--- src/rtl/dispatch_credit_ctrl_pkg.sv ---
// Shared types and default sizing for the dispatch stage, RS and ROB.
package dispatch_credit_ctrl_pkg;

  localparam int unsigned ROB_DEPTH = 16;
  localparam int unsigned RS_DEPTH  = 16;

  typedef enum logic [1:0] {
    FU_ALU0 = 2'b00,
    FU_ALU1 = 2'b01,
    FU_MEM  = 2'b10
  } fu_sel_e;

endpackage

--- src/rtl/dispatch_credit_ctrl_occ_counter.sv ---
// Up/down occupancy counter with clamp-at-zero and an underflow strobe.
module occ_counter #(
  parameter int unsigned DEPTH     = 16,
  // 1: the decrement is checked against the registered count only, and
  //    entries added this cycle are applied after the clamp (ROB retire).
  // 0: the decrement may consume entries added this cycle (RS issue).
  parameter bit          DEC_FIRST = 1'b0
) (
  input  logic                     clk,
  input  logic                     reset,
  input  logic                     clear,
  input  logic [1:0]               inc,
  input  logic [1:0]               dec,
  output logic [$clog2(DEPTH):0]   count,
  output logic                     underflow
);

  localparam int unsigned W = $clog2(DEPTH) + 1;
  typedef logic [W:0] ext_t;

  ext_t inc_x;
  ext_t dec_x;
  ext_t base;
  ext_t rem;
  ext_t nxt;
  logic uf;

  // Next occupancy: apply the net delta once, clamping at zero on underflow.
  always_comb begin
    inc_x     = ext_t'(inc);
    dec_x     = ext_t'(dec);
    base      = DEC_FIRST ? ext_t'(count) : ext_t'(count) + inc_x;
    uf        = dec_x > base;
    rem       = uf ? '0 : base - dec_x;
    nxt       = DEC_FIRST ? rem + inc_x : rem;
    underflow = uf & ~clear;
  end

  // Occupancy register; clear wins over any concurrent delta.
  always_ff @(posedge clk or posedge reset) begin
    if (reset) begin
      count <= '0;
    end else if (clear) begin
      count <= '0;
    end else begin
      count <= W'(nxt);
    end
  end

endmodule

--- src/rtl/dispatch_credit_ctrl.sv ---
// Dispatch credit controller: ROB index allocation, RS/ROB credit stall,
// ALU load balancing and memory-op routing for the 2-wide dispatch stage.
module dispatch_credit_ctrl #(
  parameter int unsigned ROB_DEPTH = dispatch_credit_ctrl_pkg::ROB_DEPTH,
  parameter int unsigned RS_DEPTH  = dispatch_credit_ctrl_pkg::RS_DEPTH
) (
  input  logic                          clk,
  input  logic                          reset,
  input  logic [1:0]                    disp_valid,
  input  logic [1:0]                    disp_is_mem,
  input  logic [1:0]                    issue_free,
  input  logic [1:0]                    retire_cnt,
  input  logic                          flush,
  output logic                          stall,
  output logic [1:0]                    fire,
  output logic [$clog2(ROB_DEPTH)-1:0]  rob_idx_a,
  output logic [$clog2(ROB_DEPTH)-1:0]  rob_idx_b,
  output logic [1:0]                    fu_sel_a,
  output logic [1:0]                    fu_sel_b,
  output logic [$clog2(ROB_DEPTH)-1:0]  rob_head,
  output logic [$clog2(ROB_DEPTH):0]    rob_count,
  output logic [$clog2(RS_DEPTH):0]     rs_count,
  output logic                          err
);

  import dispatch_credit_ctrl_pkg::*;

  localparam int unsigned PW  = $clog2(ROB_DEPTH);
  localparam int unsigned RCW = PW + 1;
  localparam int unsigned SCW = $clog2(RS_DEPTH) + 1;

  typedef logic [RCW:0] rob_ext_t;
  typedef logic [SCW:0] rs_ext_t;

  logic [PW-1:0] rob_tail;
  logic          alu_rr;
  logic          illegal;
  logic [1:0]    valid_eff;
  logic [1:0]    need;
  logic [1:0]    fire_cnt;
  logic          alu_odd;
  logic          a_is_alu;
  logic          rob_uf;
  logic          rs_uf;
  fu_sel_e       sel_a;
  fu_sel_e       sel_b;

  // Credit check against registered counts; a pair is accepted whole or not at all.
  always_comb begin
    illegal   = (disp_valid == 2'b10);
    valid_eff = illegal ? 2'b00 : disp_valid;
    need      = {1'b0, valid_eff[0]} + {1'b0, valid_eff[1]};
    stall     = flush |
                ((need != 2'd0) &
                 (((rob_ext_t'(rob_count) + rob_ext_t'(need)) > rob_ext_t'(ROB_DEPTH)) |
                  ((rs_ext_t'(rs_count) + rs_ext_t'(need)) > rs_ext_t'(RS_DEPTH))));
    fire      = valid_eff & {2{~stall}};
    fire_cnt  = {1'b0, fire[0]} + {1'b0, fire[1]};
    alu_odd   = ^(fire & ~disp_is_mem);
  end

  // FU routing in slot order: mem ops to MEM, ALU ops alternate from alu_rr.
  always_comb begin
    sel_a    = FU_ALU0;
    sel_b    = FU_ALU0;
    a_is_alu = valid_eff[0] & ~disp_is_mem[0];
    if (valid_eff[0]) begin
      if (disp_is_mem[0]) sel_a = FU_MEM;
      else                sel_a = alu_rr ? FU_ALU1 : FU_ALU0;
    end
    if (valid_eff[1]) begin
      if (disp_is_mem[1])          sel_b = FU_MEM;
      else if (alu_rr ^ a_is_alu)  sel_b = FU_ALU1;
      else                         sel_b = FU_ALU0;
    end
  end

  assign fu_sel_a  = sel_a;
  assign fu_sel_b  = sel_b;
  assign rob_idx_a = rob_tail;
  assign rob_idx_b = rob_tail + PW'(1);

  // ROB pointers and ALU balance bit; flush rewinds the tail to the head.
  always_ff @(posedge clk or posedge reset) begin
    if (reset) begin
      rob_head <= '0;
      rob_tail <= '0;
      alu_rr   <= 1'b0;
    end else if (flush) begin
      rob_tail <= rob_head;
      alu_rr   <= 1'b0;
    end else begin
      rob_tail <= rob_tail + PW'(fire_cnt);
      rob_head <= rob_head + PW'(retire_cnt);
      if (alu_odd) alu_rr <= ~alu_rr;
    end
  end

  // Sticky error: counter underflow or the illegal slot-b-only pattern.
  always_ff @(posedge clk or posedge reset) begin
    if (reset) begin
      err <= 1'b0;
    end else if (illegal | rob_uf | rs_uf) begin
      err <= 1'b1;
    end
  end

  occ_counter #(
    .DEPTH     (ROB_DEPTH),
    .DEC_FIRST (1'b1)
  ) u_rob_occ (
    .clk       (clk),
    .reset     (reset),
    .clear     (flush),
    .inc       (fire_cnt),
    .dec       (retire_cnt),
    .count     (rob_count),
    .underflow (rob_uf)
  );

  occ_counter #(
    .DEPTH     (RS_DEPTH),
    .DEC_FIRST (1'b0)
  ) u_rs_occ (
    .clk       (clk),
    .reset     (reset),
    .clear     (flush),
    .inc       (fire_cnt),
    .dec       (issue_free),
    .count     (rs_count),
    .underflow (rs_uf)
  );

endmodule
--- config.mk ---
export PLATFORM = ihp-sg13g2
export DESIGN_NAME = dispatch_credit_ctrl
export DESIGN_NICKNAME = d
export VERILOG_FILES = /design/src/rtl/dispatch_credit_ctrl_pkg.sv /design/src/rtl/dispatch_credit_ctrl_occ_counter.sv /design/src/rtl/dispatch_credit_ctrl.sv
export SDC_FILE = /design/constraint.sdc
export NUM_CORES = 1
export LEC_CHECK = 0
export BUFFER_PORTS_ARGS = -buffer_cell sg13g2_buf_4
export CORE_MARGIN = 17
export CORE_UTILIZATION = 35
export DETAILED_ROUTE_END_ITERATION = 10
export GPL_TIMING_DRIVEN = 1
export HOLD_SLACK_MARGIN = 0.06
export SETUP_SLACK_MARGIN = 0.2
export SLEW_MARGIN = 40
export SYNTH_ARGS = -nofsm -noshare
export SYNTH_HDL_FRONTEND = slang
export SYNTH_SLANG_ARGS = --single-unit
--- constraint.sdc ---
create_clock -name clk -period 2 [get_ports clk]
set_clock_uncertainty 0.1 [all_clocks]
set_input_delay 0.2 -clock clk [delete_from_list [all_inputs] [get_ports clk]]
set_output_delay 0.2 -clock clk [all_outputs]
set_load 0.005 [all_outputs]
======== Word level (Yosys, flattened, before mapping) ========
Cells that the tools add are included.
cells by class
  add/subtract/negate cells ............... 11
  equality and inequality tests ........... 1
  reduce and logical (&&, ||, !) cells .... 3
  multiplexer cells ....................... 14
  bitwise gates (word level) .............. 16
  magnitude comparators ................... 4
operator list
  operator                                            number
  2-to-1 mux 5 bit                                    4
  adder 5 x 2 -> 6 bit                                3
  > comparator 6 x 5 -> 1 bit, second input constant  2
  2-to-1 mux 2 bit                                    5
  subtractor 5 x 2 -> 5 bit                           2
  adder 4 x 2 -> 4 bit                                2
  > comparator 2 x 6 -> 1 bit                         1
  adder 5 x 2 -> 5 bit                                1
  > comparator 2 x 5 -> 1 bit                         1
  adder 1 x 1 -> 2 bit                                2
  adder 4 x 1 -> 4 bit, second input constant         1
  AND 1 bit                                           4
  AND 2 bit                                           2
  2-to-1 mux 1 bit                                    4
  2-to-1 mux 4 bit                                    1
  NOT 1 bit                                           4
  OR 1 bit                                            4
  nonzero test 2 bit                                  2
  equality test 2 bit, second input constant          1
  NOT 2 bit                                           1
  parity 2 bit                                        1
  XOR 1 bit                                           1
word-level totals
  bits in registers ....................... 20
  bits of input ports ..................... 11
  output and inout port bits .............. 30

======== Longest topological paths before layout ========
Gate-level depths: netlist (run 1).
  depth in word-level cells ............... 15
  depth in mapped cells ................... 7

======== By module ========
Synthesis (run 1) repeated with hierarchy kept, for this count alone.
second synthesis, totals
  cell total of the unflattened synthesis .. 194
  area, all modules ....................... 2788.7 um^2
by module, submodules not included
  module                   instances  area each (um^2)  seq. area each (um^2)  cells each
  dispatch_credit_ctrl     1          1226.5            489.9                  81
  occ_counter (u_rob_occ)  1          812.8             244.9                  59
  occ_counter (u_rs_occ)   1          749.3             244.9                  54

======== Worst setup path before layout (run 1) ========
Ideal clock, no wire load.
  kind .................................... reg-to-reg
  start ................................... register u_rs_occ.count[4]
  end ..................................... register err
  arrival time ............................ 1.288 ns
  slack ................................... 0.488 ns
  data required time ...................... 1.776 ns
  stages on the path, launching flop included .. 8
  cell sequence ........................... dfrbpq_1 or2_1 buf_4 nor3_2 mux2_2 nor4_2 nor3_1 or4_1
on the way
  word-level cells in the longest chain between the ends .. 12
RTL lines
  element                        RTL line                                RTL
  start, declared                dispatch_credit_ctrl_occ_counter.sv:14  output logic [$clog2(DEPTH):0] count,
  start signal, assigned         dispatch_credit_ctrl_occ_counter.sv:46  count <= W'(nxt);
  adder 5 x 2 -> 6 bit           dispatch_credit_ctrl.sv:56              ((rs_ext_t'(rs_count) + rs_ext_t'(need)) > rs_ext_t'(RS_DEPTH))));
  > comparator 6 x 5 -> 1 bit    dispatch_credit_ctrl.sv:56
  OR 1 bit                       dispatch_credit_ctrl.sv:55              (((rob_ext_t'(rob_count) + rob_ext_t'(need)) > rob_ext_t'(ROB_DEPTH)) |
  AND 1 bit                      dispatch_credit_ctrl.sv:54              ((need != 2'd0) &
  OR 1 bit                       dispatch_credit_ctrl.sv:53              stall = flush |
  NOT 1 bit                      dispatch_credit_ctrl.sv:57              fire = valid_eff & {2{~stall}};
  AND 2 bit                      dispatch_credit_ctrl.sv:57
  adder 1 x 1 -> 2 bit           dispatch_credit_ctrl.sv:58              fire_cnt = {1'b0, fire[0]} + {1'b0, fire[1]};
  adder 5 x 2 -> 6 bit *         dispatch_credit_ctrl_occ_counter.sv:32  base = DEC_FIRST ? ext_t'(count) : ext_t'(count) + inc_x;
  > comparator 2 x 6 -> 1 bit *  dispatch_credit_ctrl_occ_counter.sv:33  uf = dec_x > base;
  AND 1 bit *                    dispatch_credit_ctrl_occ_counter.sv:36  underflow = uf & ~clear;
  OR 1 bit *                     dispatch_credit_ctrl.sv:103             end else if (illegal | rob_uf | rs_uf) begin
  end signal, assigned           dispatch_credit_ctrl.sv:102             err <= 1'b0;
  end signal, assigned           dispatch_credit_ctrl.sv:104             err <= 1'b1;
  end, declared                  dispatch_credit_ctrl.sv:23              output logic err
Mark *: on every way between the ends. The rest lies on a longest branch, timed or not.
A chain may end at the register's enable or synchronous reset.

======== Worst setup path in the final report (run 1) ========
  start ................................... register u_rs_occ.count[4]
  end ..................................... register rob_tail[3], in the netlist rob_idx_a[3]
on the way
  word-level cells in the longest chain between the ends .. 10
RTL lines
  element                      RTL line                    RTL
  adder 5 x 2 -> 6 bit         dispatch_credit_ctrl.sv:56
  > comparator 6 x 5 -> 1 bit  dispatch_credit_ctrl.sv:56
  OR 1 bit                     dispatch_credit_ctrl.sv:55
  AND 1 bit                    dispatch_credit_ctrl.sv:54
  OR 1 bit                     dispatch_credit_ctrl.sv:53
  NOT 1 bit                    dispatch_credit_ctrl.sv:57
  AND 2 bit                    dispatch_credit_ctrl.sv:57
  adder 1 x 1 -> 2 bit         dispatch_credit_ctrl.sv:58
  adder 4 x 2 -> 4 bit         dispatch_credit_ctrl.sv:93  rob_tail <= rob_tail + PW'(fire_cnt);
  2-to-1 mux 4 bit             dispatch_credit_ctrl.sv:89  end else if (flush) begin
  end signal, assigned         dispatch_credit_ctrl.sv:90  rob_tail <= rob_head;
  end signal, assigned         dispatch_credit_ctrl.sv:93
  end, declared                dispatch_credit_ctrl.sv:35  logic [PW-1:0] rob_tail;
No other way between the ends.

==> run summary, run 1 <==
The post-route cell area is 0.003360 mm2, and the part of the cycle the worst path needs is 77.19%. The synthesized instance count came out at 185. Before antenna repair, the detailed router went through 5 iterations. The logs give 1 for the number of warnings issued by yosys and 0.002747 mm2 for the synthesized area. The worst setup path is captured at a flop. The floorplan step set the die height to 122.6 um.

Setup violations remaining at the end of the flow were counted as 0. The fill cell total of the finished layout came out at 467. TritonCTS built the clock tree. When the netlist entered floorplanning its net count stood at 196.

For the final-layout setup total negative slack, the log shows 0 ns. Global-route wire length before repair: 9158 um. sg13g2_dfrbpq_1 takes more of the synthesized area than any other cell.

By area the synthesized netlist is led by sg13g2_dfrbpq_1 (36%), sg13g2_xnor2_1 (7.4%), sg13g2_o21ai_1 (6.6%), sg13g2_nand2_1 (4.2%), sg13g2_nor2_1 (4.2%). After synthesis, flip-flops and latches occupy 35.67% of the total area. Sequential share of power: 56.4%. Of all nets on the critical path, the largest fanout is 7. The initial antenna violation count was 0. The worst setup path is launched from a flop. The instance area after placement is 0.003288 mm2, and the fmax is 647.8 MHz. Global routing used 5.350% of the available tracks. At the worst endpoint, the required time is 1.97 ns. After clock tree synthesis, the clock-pin slew on the worst setup and hold paths is 0.04 ns. Tracing the worst setup path back leads to its startpoint at u_rs_occ.count[4]. The logs give 9 for the pin count of the biggest net entering global routing and 0 for the number of maximum-capacitance constraint violations.

The analysis attributes to net switching a power of 0.2985 mW. Pin placement for this block handled 41 I/O pins. The global placement routability congestion came out at 0.5182. Measured along the x axis, the die boundary spans 122.6 um. The total number of H-tree levels is 2, and the slew at the pin closest to its max-slew limit is 0.3287 ns. The first routing iteration left 104 violations. The worst path arrival time is 1.52 ns, and the max-fanout violation count is 0. For this run the aggregate overflow at the end of global routing stands at 0. In this run the most critical hold path is launched from retire_cnt[0]. After detailed routing, the Metal4 layer carries 96 um of wire. After detailed routing, the total wire length is 5674 um. From synthesis to final layout, the design area changed by 22.32%.

The HPWL after detailed placement is 4542 um. Clock latency on the worst-skew pair, taken at its later pin, is 0.19 ns. The switching share of power works out to 23.37%. The number of vias per cell after detailed routing was 6.142. The startpoint identified for the worst register-to-register timing path is u_rs_occ.count[4]. In the detailed route, the total length drawn on Metal3 is 2749 um. The post-route netlist has 26.29% of its cells at a drive strength greater than 1.

The tools report the final max-slew violation count as 0. In this run, the combinational gates consume 28.9% of the power. The via count of the first global-routing pass was 1457; the Metal2 wire length was 2827 um. The run finished with clean final reports. The final hold violation count was 0.

Once the floorplan was initialized, standard cells occupied 37.61% of the core. The top cell type by area accounts for 35.67% of the synthesized area. After floorplanning, the core was sized to cover 0.007305 mm2. The floorplan step defined a die boundary enclosing 0.01503 mm2. For this design, the CTS-stage hold fixing added 0 buffers.

During tapcell insertion the tool placed 0 well taps. The relative contribution of the clock network to total power was 14.6%. Traced cell by cell, the critical path runs through or2_1 -> nor3_2 -> buf_1 -> a22oi_1 -> nand3b_1 -> xnor2_1 -> mux2_1.

Leaving out fill and tap cells, the most frequent cell in the layout is sg13g2_buf_4. In this run, CTS created clock tree buffers numbering 5. The clock period minus worst slack is 1.544 ns, and the number of nets in the layout is 245.

The floorplan has 22 rows. The number of synthesized register bits was 20. Dividing the detail-routed wire length by the instance count gives 24.46 um. In this run the power density over the cells is 380.2 mW/mm2. The headroom to the max-slew limit was 86.89%.

The tools report the post-cts sizing count as 0. Setup repair after global routing left no endpoint under its margin. The library cells used most frequently in the layout, excluding fill and tap cells, are sg13g2_buf_4 (45), sg13g2_o21ai_1 (20), sg13g2_dfrbpq_1 (20). Master of the slowest instance on the critical path: sg13g2_dfrbpq_1.

The count of nets left with antenna violations once routing finished came out at 0. The run gives 36 as the distinct cell type count after synthesis. The mean area per synthesized cell was 14.85 um2.

For the static leakage, the log shows 263.1 nW. The longest clock path from root to sink contains 2 buffers. The number of antenna diodes in the final layout is 0. Number of remaining DRC errors: 0.

Class of the most critical setup path: reg -> reg. Once the clock tree was built, the setup fixing pass inserted 0 buffers. The maximum vdd drop is 2.216 mV, and the maximum cell stage delay along the critical path is 0.24 ns.

The internal power contribution was 0.9787 mW; the via count was 1425. For this design, the sink count on the clock tree is 20. Clock root buffer: sg13g2_buf_4. Input and output buffers added on the ports amount to 40. In this run the worst hold path is classified as in -> reg.
## stage by stage
stage               hold WS [ns]  power [mW]  std cells  setup WS, ns  utilization [%]
floorplan                 0.1775      0.8858        185        0.4881                -
global placement          0.1919       1.101        227        0.4495            45.01
detailed placement        0.1917       1.106        227        0.4310            45.01
CTS                      0.09745       1.296        232        0.4253            46.00
global route             0.09629       1.350        232        0.3171            46.00
finish                    0.1019       1.277        232        0.4563            46.00
## path summary, 6_finish.rpt
kind / cells past startpoint / end / slack, ns
setup / recovery: 7 / rob_idx_a[3] / 0.46
hold / removal: 3 / rob_head[0] / 0.10
setup reg to reg: 7 / rob_idx_a[3] / 0.46
hold reg to reg: 1 / rob_head[3] / 0.20
max in group asynchronous: 3 / rob_head[1] / 1.19
min in group asynchronous: 2 / u_rob_occ.count[0] / 0.31
## cell type report
type	instances	area, um2	share of cell area (%)
multi-input cells	151	1628	48.43
clock buffers	5	72.58	2.160
repair buffers	47	631.4	18.79
flip-flops and latches	20	979.8	29.16
inverters	9	48.99	1.458
## state kept, by name (all words and copies together) (netlist names)
register	count
rob_head	4
u_rs_occ.count	5
err	1
alu_rr	1
u_rob_occ.count	5
rob_idx_a	4
## critical path, delay by kind of cell, from the launching register on
family / cells / cell delay (ns)
xor+xnor: 1 / 0.11
buf+inv: 1 / 0.20
simple gates: 3 / 0.49
flops: 1 / 0.24
mux: 1 / 0.11
compound gates: 1 / 0.17
## power groups by stage
stage	Combinational, mW	Clock, mW	Sequential [mW]
after floorplan	0.171	0	0.715
after global routing	0.406	0.212	0.733
after global placement	0.373	0	0.728
after detailed placement	0.376	0	0.730
after CTS	0.379	0.193	0.724
final	0.370	0.187	0.721
## Yosys cell counts
cell             number
sg13g2_inv_1          9
sg13g2_or2_2          2
sg13g2_o21ai_1       20
sg13g2_xnor2_1       14
sg13g2_mux2_2         1
sg13g2_a22oi_1        1
sg13g2_and2_1         6
sg13g2_nand3_1        5
sg13g2_or3_2          1
sg13g2_nand3b_1       1
sg13g2_nor4_1         3
sg13g2_nor2_1        16
sg13g2_and3_1         1
sg13g2_mux2_1         5
sg13g2_a21oi_2        3
sg13g2_nand2b_2       1
sg13g2_nor3_2         3
sg13g2_nand4_1        3
sg13g2_buf_8          2
sg13g2_nand2_1       16
sg13g2_or4_1          3
sg13g2_or3_1          2
sg13g2_nor2b_2        2
sg13g2_buf_4          3
sg13g2_or4_2          1
sg13g2_nand2_2        1
sg13g2_a21o_1         1
sg13g2_nor2b_1        3
sg13g2_or2_1          4
sg13g2_nand2b_1       3
sg13g2_a21oi_1       12
sg13g2_nor3_1         6
sg13g2_xor2_1         7
sg13g2_nor4_2         1
sg13g2_a221oi_1       3
sg13g2_dfrbpq_1      20
## layer usage
metal   vias to the layer above  part of all wire [%]  track usage [%]
Metal4                        0                   1.7                0
Metal5                        -                     0                0
Metal2                      647                    50            12.84
Metal1                      758                     -                -
Metal3                       20                    48            9.015
## logic make-up after synthesis
| logic type | Yosys count | synth area share [%] |
|---|---|---|
| compound gates | 40 | 14.60 |
| xor+xnor | 21 | 11.10 |
| buf+inv | 14 | 5.086 |
| flops | 20 | 35.67 |
| mux | 6 | 4.029 |
| simple gates | 84 | 29.52 |
No activity file was read; power rests on OpenSTA's default activity.
==> run 2: changes to the inputs <==
- clock period: 2 -> 1.5 ns (I/O delays scaled with it)
==> run 2 against run 1 <==
Sequential power grew 33%. First-iteration DRC count grew 25%. Largest cell class unchanged. Routed wire length grew 3.0%. Highest routed layer is now Metal5. Critical path depth grew 1. Register-to-register slack lost 0.36 ns.
==> run summary, run 2 (same netlist as run 1, synthesis figures left out) <==
The flow ran to the end, and the final reports show no timing, DRC or antenna violations. Global-route wire length before repair: 9403 um. The logs give 0.4013 mW for the switching power and 90.81% for the headroom to the max-slew limit. 0 antenna diodes ended up in the layout. In this run the critical register-to-register path is launched from u_rs_occ.count[4]. The critical path starts at u_rs_occ.count[4]. Nature of the critical path endpoint: a flop.

Static timing analysis puts the maximum clock frequency at 711.6 MHz. The share of post-route cells with drive strength above 1 is 31.70%, and the total wirelength of the detailed-routed design is 5847 um. From synthesis to final layout, the design area changed by 34.41%. The total number of H-tree levels was 2. The logs give 15.5% for the relative contribution of the clock network to total power and 22 for the standard-cell row count. The tools report the static leakage as 244.3 nW.

Entering global routing, the biggest net connects 9 pins. The setup check on the worst reg-to-reg path leaves a slack of 0.09 ns. The worst setup path is of the reg -> reg kind. The largest registers in the layout are u_rob_occ.count (5), u_rs_occ.count (5). Using the TritonRoute via totals, the vias-per-cell ratio works out to 5.657. The floorplan step set the die height to 122.6 um. Clock period minus worst slack: 1.405 ns.

The logs give 37.61% for the effective utilization at floorplan and 0.5173 for the global placement routability congestion. The clock root buffer was sg13g2_buf_4. Summed over all layers, the global routing overflow is 0. Leaving out fill and tap cells, the most frequent cell in the layout is sg13g2_buf_4. Metal2 wire length: 3084 um. The run gives 2685 um as the amount of wire on Metal3 after detailed routing.

Global routing consumed, over all layers together, 5.416% of the routing resources. In this run the critical register-to-register path is captured at u_rob_occ.count[3]. The slew at the pin closest to its max-slew limit is 0.2304 ns, and the final max-slew violation count is 0. For this run, the detailed router's first-pass iteration total came to 5. The clock drives 20 sinks. Across the run, the number of max-cap violations was 0.

The part of the cycle the worst path needs was 93.68%; the switching share of power was 23.04%. The number of cell instances on the worst register-to-register path was 8; the biggest fanout along the worst timing path was 6. Across the VDD grid, the largest voltage drop is 3.756 mV. In this run the count of I/O pins placed on the die edge is 41. The via count of the first global-routing pass is 1550, and the total power of the final layout is 1.742 mW.

The count of input and output buffers was 40; the smallest hold slack was 0.1015 ns. TritonCTS built the clock tree. In this run the worst hold path is classified as in -> reg. For the clock latency of the later-clocked register in the worst-skew pair, the log shows 0.19 ns. The library cells used most frequently in the layout, excluding fill and tap cells, are sg13g2_buf_4 (45), sg13g2_buf_1 (26), sg13g2_o21ai_1 (20). The internal power of the cells totals 1.340 mW. For the worst path arrival time, the log shows 1.35 ns.

The number of non-filler instances in the completed layout was 265. The final-layout setup total negative slack was 0 ns. For the iteration-0 DRC count of the detailed router, the log shows 130.

For this design the ratio of total power to cell area is 471.7 mW/mm2. Clock-pin slew was measured on the worst setup and hold paths at 0.04 ns. Dividing the detail-routed wire length by the instance count gives 22.06 um. The number of nets in the layout is 275, and the part of the total power dissipated in combinational logic is 29.3%. For the max-fanout violation count, the log shows 0. Setup repair after global routing could not meet its margin everywhere. The design received a total of 0 well taps at floorplan.

The tools report the category of the worst setup path launch point as a flop. The placed wire-length estimate after detailed placement was 4483 um. Once detail routing completed, the nets flagged for antenna violations numbered 0. The required time of the critical path is 1.45 ns, and the die outline width is 122.6 um. The critical hold path startpoint was disp_is_mem[1].

Setup violations remaining at the end of the flow were counted as 0. The worst hold path passes through 4 cells. The via count is 1499, and the number of CTS-inserted buffers is 5. The total area inside the core boundary comes to 0.007305 mm2.

The Metal4 routed wirelength was 62 um. The tools report the final hold violation count as 0. The number of placed instances, taps included came out at 239. The clock passes through at most 2 buffers. For the number of remaining DRC errors, the log shows 0. Endpoint with the worst hold slack: alu_rr.

The share of total power dissipated in sequential elements is 55.3%. For the initial antenna violation count, the log shows 0. The floorplan step defined a die boundary enclosing 0.01503 mm2.
run 2: changes by cell type in the layout (fill, tap and decap cells not counted), sizes merged:
| cell | before | now |
|---|---|---|
| buf | 52 | 83 |
| dlygate4sd3 | 0 | 2 |
run 2: worst max path at each step:
stage	endpoint	slack (ns)	cells past startpoint
2_1_floorplan	err	0.01	7
3_3_place_gp	u_rs_occ.count[3]	0.05	7
3_5_place_dp	u_rs_occ.count[3]	0.05	6
4_1_cts	u_rs_occ.count[3]	0.11	6
5_1_grt	u_rob_occ.count[3]	0.03	8
6_report	u_rob_occ.count[3]	0.09	8
run 2: area by class of cell:
type	instances	area (um2)
clock buffer	8	94.35
fill	452	3612
inverter	9	48.99
multi-input combinational	151	1673
sequential	20	987.0
timing repair buffer	77	889.1
run 2: power groups by stage:
| stage | registers, mW | clock network (mW) | logic, mW |
|---|---|---|---|
| finish | 0.962 | 0.269 | 0.510 |
| floorplan | 0.953 | 0 | 0.228 |
| detailed placement | 0.974 | 0 | 0.503 |
| global route | 0.978 | 0.300 | 0.558 |
| global placement | 0.972 | 0 | 0.498 |
| CTS | 0.966 | 0.278 | 0.512 |
run 2: through the flow:
step / worst slack (ns) / utilization, % / cell area (um2)
floorplan: 0.01215 / - / 2749
global route: 0.02859 / 50.55 / 3692
finish: 0.09474 / 50.55 / 3692
CTS: 0.1084 / 49.23 / 3596
global placement: 0.04789 / 46.22 / 3377
detailed placement: 0.05225 / 46.22 / 3377
run 2: critical path: stages (launching register included):
cell and delay (ns):
sg13g2_dfrbpq_2 0.19, sg13g2_or2_2 0.17, sg13g2_buf_2 0.10, sg13g2_nor4_2 0.14, sg13g2_o21ai_1 0.08, sg13g2_buf_1 0.09, sg13g2_a21oi_2 0.08, sg13g2_mux2_1 0.18
sg13g2_a221oi_1 0.14
run 2: layer usage:
| metal | global-route usage, % | share of wire (%) | up-vias |
|---|---|---|---|
| Metal5 | 0 | 0.26 | - |
| Metal4 | 0 | 1.1 | 2 |
| Metal3 | 9.061 | 46 | 16 |
| Metal2 | 13.08 | 53 | 665 |
| Metal1 | - | - | 816 |
run 2: repair_timing:
| action | in CTS | in global routing |
|---|---|---|
| hold buffers | 2 | 0 |
| pin swaps | 9 | 14 |
| endpoints found under the hold margin | 6 | 0 |
| resized for setup | 5 | 15 |
| cloned | 0 | 0 |
| endpoints found under the setup margin | 14 | 17 |
| setup buffers | 10 | 6 |
